`src/rtl/demod_responder.sv`:
```
// Synchronous demodulator responder: discards SettleSamples valid ADC samples,
// then sums NumSamples samples multiplied by the +/-1 excitation reference and
// presents the signed sum with a level handshake on DemodEn/DemodReady.
//
// state  | meaning
// IDLE   | waiting for DemodEn; clears accumulator and counter on request
// SETTLE | discarding settling samples
// ACCUM  | accumulating reference-weighted samples
// DONE   | result valid, held until DemodEn drops
module demod_responder #(
  parameter int NumSamples    = 1024,
  parameter int SettleSamples = 16
) (
  input  logic        Clk,
  input  logic        Rst,
  input  logic        DemodEn,
  input  logic [13:0] ADCData,
  input  logic        ADCValid,
  input  logic        RefSign,
  output logic        DemodReady,
  output logic [31:0] DemodResult,
  output logic        Busy
);

  typedef enum logic [1:0] {IDLE, SETTLE, ACCUM, DONE} state_t;

  localparam logic [16:0] AccumLast  = 17'(NumSamples - 1);
  // SETTLE is never entered when SettleSamples is 0, so the value is unused then.
  localparam logic [16:0] SettleLast = (SettleSamples > 0) ? 17'(SettleSamples - 1) : 17'd0;

  state_t             state, state_next;
  logic [16:0]        count;
  logic signed [31:0] acc;
  logic signed [31:0] sample;
  logic signed [31:0] sum;
  logic               settle_done;
  logic               accum_done;

  // Sign-extend the sample and apply the reference; 32-bit negation keeps -8192 -> +8192.
  always_comb begin
    sample      = {{18{ADCData[13]}}, ADCData};
    sum         = RefSign ? (acc + sample) : (acc - sample);
    settle_done = ADCValid && (count == SettleLast);
    accum_done  = ADCValid && (count == AccumLast);
  end

  // State register.
  always_ff @(posedge Clk) begin
    if (Rst) state <= IDLE;
    else     state <= state_next;
  end

  // Next-state decode; dropping DemodEn aborts any active run.
  always_comb begin
    state_next = state;
    case (state)
      IDLE:    if (DemodEn) state_next = (SettleSamples > 0) ? SETTLE : ACCUM;
      SETTLE:  if (!DemodEn) state_next = IDLE;
               else if (settle_done) state_next = ACCUM;
      ACCUM:   if (!DemodEn) state_next = IDLE;
               else if (accum_done) state_next = DONE;
      DONE:    if (!DemodEn) state_next = IDLE;
      default: state_next = IDLE;
    endcase
  end

  assign Busy = (state == SETTLE) || (state == ACCUM);

  // Counter, accumulator and result/handshake registers.
  always_ff @(posedge Clk) begin
    if (Rst) begin
      count       <= '0;
      acc         <= '0;
      DemodResult <= '0;
      DemodReady  <= 1'b0;
    end else begin
      case (state)
        IDLE: begin
          if (DemodEn) begin
            count <= '0;
            acc   <= '0;
          end
        end
        SETTLE: begin
          if (DemodEn && ADCValid) count <= settle_done ? 17'd0 : count + 17'd1;
        end
        ACCUM: begin
          if (DemodEn && ADCValid) begin
            if (accum_done) begin
              DemodResult <= sum;
              DemodReady  <= 1'b1;
            end else begin
              acc   <= sum;
              count <= count + 17'd1;
            end
          end
        end
        DONE: begin
          if (!DemodEn) DemodReady <= 1'b0;
        end
        default: ;
      endcase
    end
  end

endmodule

```
`config.mk`:
```
export PLATFORM = asap7
export DESIGN_NAME = demod_responder
export DESIGN_NICKNAME = d
export VERILOG_FILES = /design/src/rtl/demod_responder.sv
export SDC_FILE = /design/constraint.sdc
export NUM_CORES = 1
export LEC_CHECK = 0
export BUFFER_PORTS_ARGS = -buffer_cell BUFx2_ASAP7_75t_R
export CAP_MARGIN = 25
export CORE_MARGIN = 1
export CORE_UTILIZATION = 30
export CORNER = TC
export CTS_CLUSTER_SIZE = 14
export DETAILED_ROUTE_END_ITERATION = 7
export HOLD_SLACK_MARGIN = 10.0
export PLACE_DENSITY = 0.45
export SLEW_MARGIN = 40
export SYNTH_ARGS = -nofsm -noshare
export SYNTH_HDL_FRONTEND = slang
export SYNTH_SLANG_ARGS = --single-unit
```
`constraint.sdc`:
```
# times in ps, capacitances in fF
create_clock -name Clk -period 493 [get_ports Clk]
set_clock_uncertainty 5 [all_clocks]
set_input_delay 0 -clock Clk [delete_from_list [all_inputs] [get_ports Clk]]
set_output_delay 0 -clock Clk [all_outputs]
set_load 5 [all_outputs]
```
==> Word-level counts from Yosys, hierarchy flattened <==
Cells that the tools add are included.
{ "totals": {"ff_bits": 84, "latch_bits": 0, "ramBits": 0, "mem_bits_ro": 0, "elab_cells": 56, "memories": 0} }
{ "op_classes": {"add_sub_neg": 3, "multipliers": 0, "div": 0, "n_lt_le_gt_ge": 0, "n_eq_ne": 13, "n_shift": 0, "mux": 22, "bitwise_logic": 0, "n_reduce_logical": 13} }
{ "op_table": {"columns": ["operator", "n"], "rows": [
  ["$mux 32", 4],
  ["$mux 17", 5],
  ["$pmux 32 s2", 1],
  ["$pmux 17 s3", 1],
  ["$add 32x14->32", 1],
  ["$sub 32x14->32", 1],
  ["$add 17x1->17 const B", 1],
  ["$eq 17x10->1 const B", 1],
  ["$eq 17x4->1 const B", 1],
  ["$mux 2", 6],
  ["$reduce_and 4->1", 3],
  ["$ne 2x2->1 const B", 4],
  ["$pmux 2 s4", 1],
  ["$ne 3x3->1 const B", 2],
  ["$reduce_and 5->1", 1],
  ["$eq 2x2->1 const B", 2],
  ["$ne 2x1->1 const B", 2],
  ["$reduce_bool 2->1", 2],
  ["$logic_and 1x1->1", 3],
  ["$mux 1", 3],
  ["$reduce_and 3->1", 1],
  ["$reduce_bool 3->1", 1],
  ["$eq 2x1->1 const B", 1],
  ["$logic_not 2->1", 1],
  ["other kinds (2)", 2]
]} }

==> Longest topological paths before layout <==
Gate-level depths: netlist of the first run.
{ "depth": {"ltp_word": 5, "mapped_depth": 14} }

==> Least setup slack after synthesis of the first run <==
No wires, ideal clock.
{ "synth_path": {"path_kind": "input port to flip-flop", "startpoint": "input RefSign", "endpoint": "register acc[24]", "setup_ps": 19.3, "arrival_time_ps": 400.2, "slack_ps": 68.5, "cell_stages": 14, "n_path_buf": 2, "cell_sequence": "BUFx2 INVx2 BUFx2 NAND2x1 XNOR2x2 FAx1 OA211x2 OA21x2 OA31x2 NOR3x1 OA21x2 OAI21x1 AND3x1 AO211x2"} }
{ "synth_between": {"elab_chain_len": 4} }
{ "synth_lines": {"columns": ["element", "line_no", "source"], "rows": [
  ["from (decl)", "19", "input logic RefSign,"],
  ["$mux 32", "42", "sum = RefSign ? (acc + sample) : (acc - sample);"],
  ["$mux 32", "89", "if (accum_done) begin"],
  ["$mux 32", "88", "if (DemodEn && ADCValid) begin"],
  ["$pmux 32 s2", "77", "case (state)"],
  ["to (signal assigned)", "93", "acc <= sum;"],
  ["to (decl)", "33", "logic signed [31:0] acc;"]
]} }
No other way between the ends. The select of a mux whose other input is x is not followed.
A chain may end at the register's enable or synchronous reset.

==> Final worst setup path of the first run <==
{ "layout_path": {"startpoint": "register acc[0]", "endpoint": "register acc[24]"} }
{ "layout_between": {"elab_chain_len": 5} }
{ "layout_lines": {"columns": ["element", "line_no"], "rows": [
  ["$sub 32x14->32 or $add 32x14->32 (tied branches)", "42"],
  ["$mux 32 *", "42"],
  ["$mux 32 *", "89"],
  ["$mux 32 *", "88"],
  ["$pmux 32 s2 *", "77"]
]} }
Every way passes the cells marked *; elsewhere a longest branch is shown, timed or not. The select of a mux whose other input is x is not followed.

==> results.md, run 1 <==
* Status: completed
* # setup viols final at 0
* Worst path bufs/invs at 1
* Final net count at 885
* Worst-Margin Slew at 157 ps
* Vias per cell at 7.42
* TritonCTS clock tree: done
* Avg WL per Cell at 2.33 microns
* Max-slew violations at 0
* Initial DRC count at 141
* CTS Buf Count at 9
* PwrDens at 4020 mW/mm^2
* P_leak at 102 nW
* Primary FF master, synth: DFFHQNx1
* CTS sink cnt at 84
* Antenna viol nets, final at 0
* Setup TNS at 0 ps
* Post-synthesis sequential area ratio at 24.1%
* Post-DP HPWL at 1.75 mm
* Syn Inst Count at 828
* CP max-delay cell: DFFHQNx1
* Final setup margin at 57.7 ps
* Commonest cells after routing, fill and taps aside: 84 x DFFHQNx1, 75 x INVx1, 68 x BUFx2
* WL final at 2.34 mm
* Crit path DAT at 485 ps
* Power Total at 0.000440 W
* Average size of a mapped cell at 0.123 sq um
* CP Capture Type: flop
* Family with the most delay on the worst path: compound AO/OA/AOI/OAI gates
* Commonest non-fill, non-tap cell in the layout: DFFHQNx1
* Worst-path clk slew at 27 ps
* Largest stage delay, worst path at 77 ps
* Max-slew headroom at 50.9%
* Worst skew pair latency at 67 ps
* Io pins at 53
* Global Route Usage Sum at 6.88%
* Max Cap Viol at 0
* Peak Freq at 2.30 GHz
* Largest net degree at the start of global routing at 44
* Startpoint types: flop
* Full die area at 417 sq um
* Share of cells above drive strength 1 at 38.4%
* Chip Width at 20.4 microns
* Global-route wire length before repair at 3.64 mm
* Worst Path Required at 543 ps
* Starting Density at 30.6%
* Synth cell types at 42
* Via count at 7439
* Core footprint at 332 sq um
* RSZ-0062 raised after global routing: false
* Area growth, synth to finish at 7.52%
* Place WS at 29.6 ps
* Final instance area at 109 sq um
* Hold Path Class: in2reg
* Synthesized flop and latch total at 84
* Cell repeated most along the worst path: OA21x2
* Vias in the first global route at 6911
* CTS root buf: BUFx4
* Ant. Diodes at 0
* Post-place instance area at 107 sq um
* Die Y at 20.4 microns
* Final Cycle Share at 88.3%
* Synth area leader: DFFHQNx1
* Worst path cell trace: INVx1 > AND2x2 > FAx1 > AO32x1 > OA21x2 > OA31x2 > NOR3x1 > OA21x2 > OAI21x1 > AND3x1 > AO211x2
* WS Path Type: reg2reg
* Pre-antenna DRT Iters at 3
* Syn nets at 848
* # rows at 67
* Area contributors post-synth: DFFHQNx1 24%, XNOR2x2 8.0%, OR3x1 4.2%
* Yosys top cell area share at 24.1%
* Mapped cell area at 102 sq um
* VDD IR-drop max at 2.12 mV
* H-tree depth at 3
* Ys Warns at 1
* Min cycle time layout at 435 ps
* DRC violations left at 0
* Final hold vios at 0
* Crit-path max FO at 5
* Global placement routability congestion at 0.545
* Clk buf depth at 2
* PortBufs at 52
* Remaining Overflow, GRT at 0
* Ys async rst share at 0%
worst paths after layout:
kind	slack, ps	cells after the start	start	endpoint
max	58	11	acc[0]	acc[24]
max reg2reg	58	11	acc[0]	acc[24]
min	21	5	DemodEn	state[1]
min reg2reg	54	1	DemodResult[20]	DemodResult[20]
power breakdown:
group | total [W] | switching (W) | internal, W
Combinational | 0.0000959 | 0.0000535 | 0.0000423
Sequential | 0.000203 | 0.00000153 | 0.000201
Clock | 0.000141 | 0.0000738 | 0.0000676
Total | 0.000440 | 0.000129 | 0.000311
cell usage after synthesis (5+ instances only):
| master | instances |
|---|---|
| DFFHQNx1 | 84 |
| AND3x1 | 42 |
| AOI211x1 | 9 |
| BUFx3 | 5 |
| AO32x1 | 5 |
| NOR2x1 | 39 |
| NAND2x1 | 41 |
| MAJx2 | 7 |
| BUFx2 | 54 |
| OAI22x1 | 16 |
| XNOR2x2 | 51 |
| OR3x1 | 49 |
| OAI21x1 | 22 |
| OR4x1 | 16 |
| AOI21x1 | 25 |
| OR5x1 | 15 |
| AO21x1 | 36 |
| NOR3x1 | 15 |
| XNOR2x1 | 6 |
| AND4x1 | 28 |
| OA31x2 | 13 |
| OA211x2 | 34 |
| OA21x2 | 39 |
| OR2x2 | 25 |
| AND2x2 | 36 |
| XOR2x2 | 15 |
| INVx1 | 75 |
cell families (layout without fill, tap and decap cells):
family,Yosys count,count (layout),share of synthesized area [%]
AND/OR/NAND/NOR,313,313,29.5
flip-flops,84,84,24.1
adder cells (fa/ha/maj),8,8,1.10
buffers and inverters,139,180,8.27
AO/OA/AOI/OAI,212,212,25.6
XOR/XNOR,72,72,11.4
layer usage:
metal | global-route usage, % | wire length, microns | vias up
M2 | 15.4 | 975 | 4188
M7 | 0 | 0 | -
M3 | 15.0 | 1220 | 239
M6 | 0 | 0 | 0
M4 | 1.56 | 110 | 37
M5 | 1.10 | 33 | 0
M1 | - | - | 2975
stage by stage:
stage          std cells  util [%]  hold WS (ps)
4_1_cts             1003      33.0          17.7
2_1_floorplan        828         -          7.38
3_3_place_gp         974      32.1          34.5
3_5_place_dp         974      32.1          34.4
6_report            1003      33.0          21.1
5_1_grt             1003      33.0          18.6
what timing repair did:
action | 4_1_cts | 5_1_grt
hold buffers | 14 | 0
gates resized for setup | 0 | 0
hold endpoints to repair | 16 | 0
setup buffers | 0 | 0
worst reg2reg max path, stage by stage, from the launching register on:
cell and delay [ps]:
DFFHQNx1 77, INVx1 17, AND2x2 26, FAx1 39, AO32x1 39, OA21x2 26, OA31x2 36, NOR3x1 34
OA21x2 46, OAI21x1 25, AND3x1 31, AO211x2 23
flip-flops by register name (all words and copies together), names as in the netlist:
name and flops:
DemodResult 32, acc 32, count 17, state 2, DemodReady 1
final cells by class:
type | instances | area (sq um)
fill | 1580 | 223
multi-input combinational | 605 | 68.9
inverter | 76 | 3.34
tap | 134 | 3.91
clock inverter | 2 | 0.175
timing repair buffer | 89 | 6.94
sequential | 84 | 24.5
clock buffer | 13 | 1.71
(Power assumes the default switching activity.)
==> inputs of run 2 (changes only) <==
--- a/config.mk
+++ b/config.mk
@@ -7,14 +7,14 @@
 export LEC_CHECK = 0
 export BUFFER_PORTS_ARGS = -buffer_cell BUFx2_ASAP7_75t_R
 export CAP_MARGIN = 25
-export CORE_MARGIN = 1
 export CORE_UTILIZATION = 30
 export CORNER = TC
 export CTS_CLUSTER_SIZE = 14
 export DETAILED_ROUTE_END_ITERATION = 7
 export HOLD_SLACK_MARGIN = 10.0
+export MAX_ROUTING_LAYER = M5
 export PLACE_DENSITY = 0.45
-export SLEW_MARGIN = 40
+export SLEW_MARGIN = 20
 export SYNTH_ARGS = -nofsm -noshare
 export SYNTH_HDL_FRONTEND = slang
 export SYNTH_SLANG_ARGS = --single-unit
==> results.md, run 2 (synthesized netlist as in run 1, its figures left out) <==
* CTS sink cnt at 84 (unchanged)
* Final hold vios at 0 (unchanged)
* Global Route Usage Sum at 8.88% (was 6.88%)
* Worst path cell trace: INVx1 > AND2x2 > FAx1 > AO32x1 > OA21x2 > OA31x2 > NOR3x1 > OA21x2 > OAI21x1 > AND3x1 > AO211x2 (unchanged)
* Commonest non-fill, non-tap cell in the layout: DFFHQNx1 (unchanged)
* Peak Freq at 2.32 GHz (was 2.30 GHz)
* Final net count at 884 (was 885)
* Die Y at 20.4 microns (unchanged)
* Final setup margin at 61.7 ps (was 57.7 ps)
* Share of cells above drive strength 1 at 38.4% (unchanged)
* Max-slew violations at 0 (unchanged)
* Io pins at 53 (unchanged)
* Final Cycle Share at 87.5% (was 88.3%)
* PwrDens at 4120 mW/mm^2 (was 4020 mW/mm^2)
* VDD IR-drop max at 1.50 mV (was 2.12 mV)
* Worst Path Required at 544 ps (was 543 ps)
* Biggest regs: DemodResult (32), acc (32), count (17) (unchanged)
* Global placement routability congestion at 0.600 (was 0.545)
* Largest stage delay, worst path at 76 ps (was 77 ps)
* Startpoint types: flop (unchanged)
* Hold Path Class: in2reg (unchanged)
* Global-route wire length before repair at 3.59 mm (was 3.64 mm)
* Antenna viol nets, final at 0 (unchanged)
* Worst-path clk slew at 27 ps (about the same)
* Worst skew pair latency at 68 ps (was 67 ps)
* Worst-Margin Slew at 155 ps (was 157 ps)
* Ant. Diodes at 0 (unchanged)
* WS Path Type: reg2reg (unchanged)
* PortBufs at 52 (unchanged)
* Post-CTS Setup Inserts at 0 (unchanged)
* Vias per cell at 7.28 (was 7.42)
* Commonest cells after routing, fill and taps aside: 84 x DFFHQNx1, 75 x INVx1, 65 x BUFx2 (was 84 x DFFHQNx1, 75 x INVx1, 68 x BUFx2)
* Crit-path max FO at 5 (unchanged)
* Chip Width at 20.4 microns (unchanged)
* Area growth, synth to finish at 7.99% (was 7.52%)
* Remaining Overflow, GRT at 0 (unchanged)
* Reg2reg start: acc[0] (unchanged)
* Min cycle time layout at 431 ps (was 435 ps)
* Number of gates resized after cts at 0 (unchanged)
* Setup TNS at 0 ps (unchanged)
* Hold_buf cts at 13 (was 14)
* Initial DRC count at 96 (was 141)
* Core footprint at 332 sq um (unchanged)
* Filler Cell Count at 1629 (was 1580)
* Post-DP HPWL at 1.75 mm (about the same)
* Via count at 7300 (was 7439)
* Hold_sp: Rst (was DemodEn)
* Starting Density at 30.6% (unchanged)
* Clk buf depth at 2 (unchanged)
* CTS root buf: BUFx4 (unchanged)
* Place WS at 31.8 ps (was 29.6 ps)
* Vias in the first global route at 6801 (was 6911)
* P_leak at 102 nW (about the same)
* Avg WL per Cell at 2.33 microns (about the same)
* WL final at 2.33 mm (was 2.34 mm)
* Largest net degree at the start of global routing at 44 (unchanged)
* Crit path DAT at 482 ps (was 485 ps)
* CP max-delay cell: DFFHQNx1 (unchanged)
* # rows at 67 (unchanged)
* Full die area at 417 sq um (unchanged)
* Worst setup startpoint: acc[0] (unchanged)
* # setup viols final at 0 (unchanged)
* Status: completed (unchanged)
* Worst reg-to-reg setup slack at 62 ps (was 58 ps)
* DRC violations left at 0 (unchanged)
* CP Capture Type: flop (unchanged)
* Cell repeated most along the worst path: OA21x2 (unchanged)
* RSZ-0062 raised after global routing: false (unchanged)
* H-tree depth at 3 (unchanged)
* CTS Buf Count at 9 (unchanged)
* Pre-antenna DRT Iters at 3 (unchanged)
* Max Cap Viol at 0 (unchanged)
* Max-slew headroom at 51.6% (was 50.9%)
* TritonCTS clock tree: done (unchanged)
==> run 2: cell count changes in the layout (fill, tap and decap cells not counted) <==
| cell | change |
|---|---|
| BUFx10 | +2 |
| BUFx2 | -3 |
| BUFx6f | -1 |
| CKINVDCx5p33 | +1 |
| INVx6 | +1 |
==> run 2: worst max-delay path: cells and delay by family, from the launching register on <==
family                     cells  cell delay [ps]
DFF                            1               76
buffers and inverters          1               17
and+or+nand+nor                3               90
adders and majority gates      1               37
AOI/OAI and AO/OA              6              191
==> run 2: cell type report <==
cell class,count,area [sq um],area share [%]
Clock inverter,4,0.612,0.557
Timing Repair Buffer,88,6.93,6.30
Multi-Input combinational cell,605,68.9,62.7
Clock buffer,12,1.76,1.60
Tap cell,134,3.91,3.55
Inverter,76,3.34,3.04
Sequential cell,84,24.5,22.3
==> run 2: final timing paths <==
path / end / depth (start not counted)
setup reg to reg: acc[24] / 11
hold / removal: acc[24] / 6
setup / recovery: acc[24] / 11
hold reg to reg: DemodResult[20] / 1
==> run 2: stage by stage <==
step	hold WS [ps]	area, sq um	utilization [%]	power, W	instances
floorplan	7.38	102	-	0.000295	828
global placement	34.9	107	32.1	0.000307	974
detailed placement	34.6	107	32.1	0.000307	974
CTS	14.9	110	33.1	0.000458	1003
global route	14.1	110	33.1	0.000468	1003
finish	17.4	110	33.1	0.000453	1003
==> run 2: where the power goes <==
group	total [W]	leakage, nW	switching, W	internal (W)
Combinational	0.0000960	81.1	0.0000535	0.0000424
Sequential	0.000203	18.4	0.00000153	0.000201
Clock	0.000154	2.90	0.0000792	0.0000751
==> run 2: metal layers <==
metal / wire (microns) / vias up / global-route usage, %
M2: 998 / 4104 / 15.4
M6: 0 / 0 / -
M5: 40 / 0 / 1.28
M1: - / 2975 / -
M3: 1210 / 184 / 14.7
M7: 0 / - / -
M4: 85 / 37 / 1.42
==> inputs of run 3 (changes only) <==
--- a/config.mk
+++ b/config.mk
@@ -5,15 +5,15 @@
 export SDC_FILE = /design/constraint.sdc
 export NUM_CORES = 1
 export LEC_CHECK = 0
-export BUFFER_PORTS_ARGS = -buffer_cell BUFx2_ASAP7_75t_R
+export BUFFER_PORTS_ARGS = -buffer_cell BUFx4_ASAP7_75t_R
 export CAP_MARGIN = 25
-export CORE_UTILIZATION = 30
+export CORE_UTILIZATION = 62
 export CORNER = TC
 export CTS_CLUSTER_SIZE = 14
 export DETAILED_ROUTE_END_ITERATION = 7
 export HOLD_SLACK_MARGIN = 10.0
 export MAX_ROUTING_LAYER = M5
-export PLACE_DENSITY = 0.45
+export PLACE_DENSITY = 0.89
 export SLEW_MARGIN = 20
 export SYNTH_ARGS = -nofsm -noshare
 export SYNTH_HDL_FRONTEND = slang
==> results.md, run 3 (synthesized netlist as in run 1, its figures left out) <==
* Status: completed (unchanged)
* Initial DRC count at 135 (was 96)
* Final Cycle Share at 88.4% (was 87.5%)
* P_leak at 104 nW (was 102 nW)
* Max-slew violations at 0 (unchanged)
* Global-route wire length before repair at 3.14 mm (was 3.59 mm)
* Global Route Usage Sum at 14.2% (was 8.88%)
* Hold Path Class: in2reg (unchanged)
* CTS root buf: BUFx4 (unchanged)
* Max layer used: M5 (unchanged)
* Crit path DAT at 485 ps (was 482 ps)
* Largest net degree at the start of global routing at 44 (unchanged)
* CP max-delay cell: DFFHQNx1 (unchanged)
* Largest stage delay, worst path at 76 ps (about the same)
* Startpoint types: flop (unchanged)
* DRC violations left at 0 (unchanged)
* Ant. Diodes at 0 (unchanged)
* CTS Buf Count at 9 (unchanged)
* Share of cells above drive strength 1 at 37.3% (was 38.4%)
* Final hold vios at 0 (unchanged)
* WL final at 1.90 mm (was 2.33 mm)
* Clk buf depth at 2 (unchanged)
* Remaining Overflow, GRT at 0 (unchanged)
* RSZ-0062 raised after global routing: false (unchanged)
* Reg2Reg Depth at 12 (was 11)
* Number of gates resized after cts at 0 (unchanged)
* PwrDens at 3910 mW/mm^2 (was 4120 mW/mm^2)
* Max-slew headroom at 36.4% (was 51.6%)
* Area growth, synth to finish at 6.33% (was 7.99%)
* WL M4 at 142 microns (was 85 microns)
* Place WS at 48.7 ps (was 31.8 ps)
* H-tree depth at 3 (unchanged)
* PortBufs at 52 (unchanged)
* Hold path endpoint: acc[12] (was acc[24])
* Final setup margin at 57.1 ps (was 61.7 ps)
* Post-CTS Setup Inserts at 0 (unchanged)
* Family with the most delay on the worst path: compound AO/OA/AOI/OAI gates (unchanged)
* Worst reg2reg path endpoint: acc[20] (was acc[24])
* Commonest non-fill, non-tap cell in the layout: DFFHQNx1 (unchanged)
* Core footprint at 162 sq um (was 332 sq um)
* Worst Path Required at 542 ps (was 544 ps)
* Avg WL per Cell at 2.00 microns (was 2.33 microns)
* Hold_sp: ADCValid (was Rst)
* VDD IR-drop max at 1.67 mV (was 1.50 mV)
* Post-DP HPWL at 1.42 mm (was 1.75 mm)
* Vias in the first global route at 6746 (was 6801)
* Biggest regs: DemodResult (32), acc (32), count (17) (unchanged)
* Via count at 7337 (was 7300)
* Worst path cell trace: INVx1 > AND2x2 > FAx1 > OA211x2 > OA21x2 > OA31x2 > NOR3x1 > OA21x2 > OR3x1 > AO21x1 > AOI21x1 > BUFx2 (was INVx1 > AND2x2 > FAx1 > AO32x1 > OA21x2 > OA31x2 > NOR3x1 > OA21x2 > OAI21x1 > AND3x1 > AO211x2)
* Min cycle time layout at 436 ps (was 431 ps)
* Die Y at 14.8 microns (was 20.4 microns)
* Full die area at 219 sq um (was 417 sq um)
* Commonest cells after routing, fill and taps aside: 84 x DFFHQNx1, 75 x INVx1, 61 x BUFx4 (was 84 x DFFHQNx1, 75 x INVx1, 65 x BUFx2)
* Global placement routability congestion at 0.618 (was 0.600)
* Starting Density at 62.9% (was 30.6%)
* TritonCTS clock tree: done (unchanged)
* Reg2reg start: acc[0] (unchanged)
* DR WL M3 at 1.01 mm (was 1.21 mm)
* WS Path Type: reg2reg (unchanged)
* Io pins at 53 (unchanged)
* Worst path bufs/invs at 2 (was 1)
* Chip Width at 14.8 microns (was 20.4 microns)
* # setup viols final at 0 (unchanged)
* Worst-path clk slew at 27 ps (about the same)
* Cell repeated most along the worst path: OA21x2 (unchanged)
* Worst reg-to-reg setup slack at 57 ps (was 62 ps)
* CP Capture Type: flop (unchanged)
* Crit-path max FO at 5 (unchanged)
* M2 wire length at 705 microns (was 998 microns)
* Setup TNS at 0 ps (unchanged)
* Hold path cells at 5 (was 6)
* Vias per cell at 7.75 (was 7.28)
* Pre-antenna DRT Iters at 4 (was 3)
* Hold_buf cts at 10 (was 13)
* Peak Freq at 2.29 GHz (was 2.32 GHz)
* CTS sink cnt at 84 (unchanged)
* # rows at 47 (was 67)
* Worst skew pair latency at 67 ps (was 68 ps)
* Max Cap Viol at 0 (unchanged)
* Final net count at 868 (was 884)
* Antenna viol nets, final at 0 (unchanged)
* Worst-Margin Slew at 204 ps (was 155 ps)
==> run 3: cell count changes in the layout (fill, tap and decap cells not counted), sizes merged <==
| cell | change |
|---|---|
| BUF | -18 |
| CKINVDC | -1 |
| INV | +3 |
==> run 3: stage by stage <==
step                power, W  std cells  hold slack (ps)  util (%)  cell area (sq um)
finish              0.000423        947             12.9      66.9                108
global route        0.000433        947             10.2      66.9                108
floorplan           0.000295        828             7.38         -                102
detailed placement  0.000304        921             35.9      65.4                106
CTS                 0.000423        947             10.8      66.9                108
global placement    0.000303        921             35.6      65.4                106
==> run 3: worst max-delay path by stage <==
stage / from / to / cells past startpoint
floorplan: RefSign / acc[24] / 14
global placement: ADCData[1] / DemodResult[26] / 13
detailed placement: ADCData[1] / DemodResult[26] / 13
CTS: acc[0] / acc[20] / 12
global route: acc[0] / acc[20] / 12
finish: acc[0] / acc[20] / 12
==> run 3: worst register-to-register path: stages (launching register included) <==
cell,delay [ps]
DFFHQNx1,76
INVx1,18
AND2x2,27
FAx1,36
OA211x2,37
OA21x2,25
OA31x2,36
NOR3x1,32
OA21x2,43
OR3x1,34
AO21x1,24
AOI21x1,12
BUFx2,21
==> run 3: metal layers <==
layer  global-route usage [%]  up-vias
M1                          -     2944
M2                       24.4     4008
M3                       24.0      338
M4                       2.04       47
M5                       1.95        0
M6                          -        0
M7                          -        -
==> run 3: cell type report <==
class / instances / area [sq um]
Clock inverter: 6 / 0.569
Fill cell: 758 / 53.5
Multi-Input combinational cell: 605 / 68.9
Sequential cell: 84 / 24.5
Clock buffer: 10 / 1.12
Timing Repair Buffer: 72 / 7.09
Inverter: 76 / 3.34
Tap cell: 94 / 2.74
==> run 3: where the power goes <==
| group | switching, W | total, W | internal, W | leakage [nW] |
|---|---|---|---|---|
| clock | 0.0000772 | 0.000126 | 0.0000484 | 2.07 |
| combinational | 0.0000521 | 0.0000943 | 0.0000421 | 83.3 |
| sequential | 0.00000154 | 0.000203 | 0.000201 | 18.4 |
| total | 0.000131 | 0.000423 | 0.000292 | 104 |
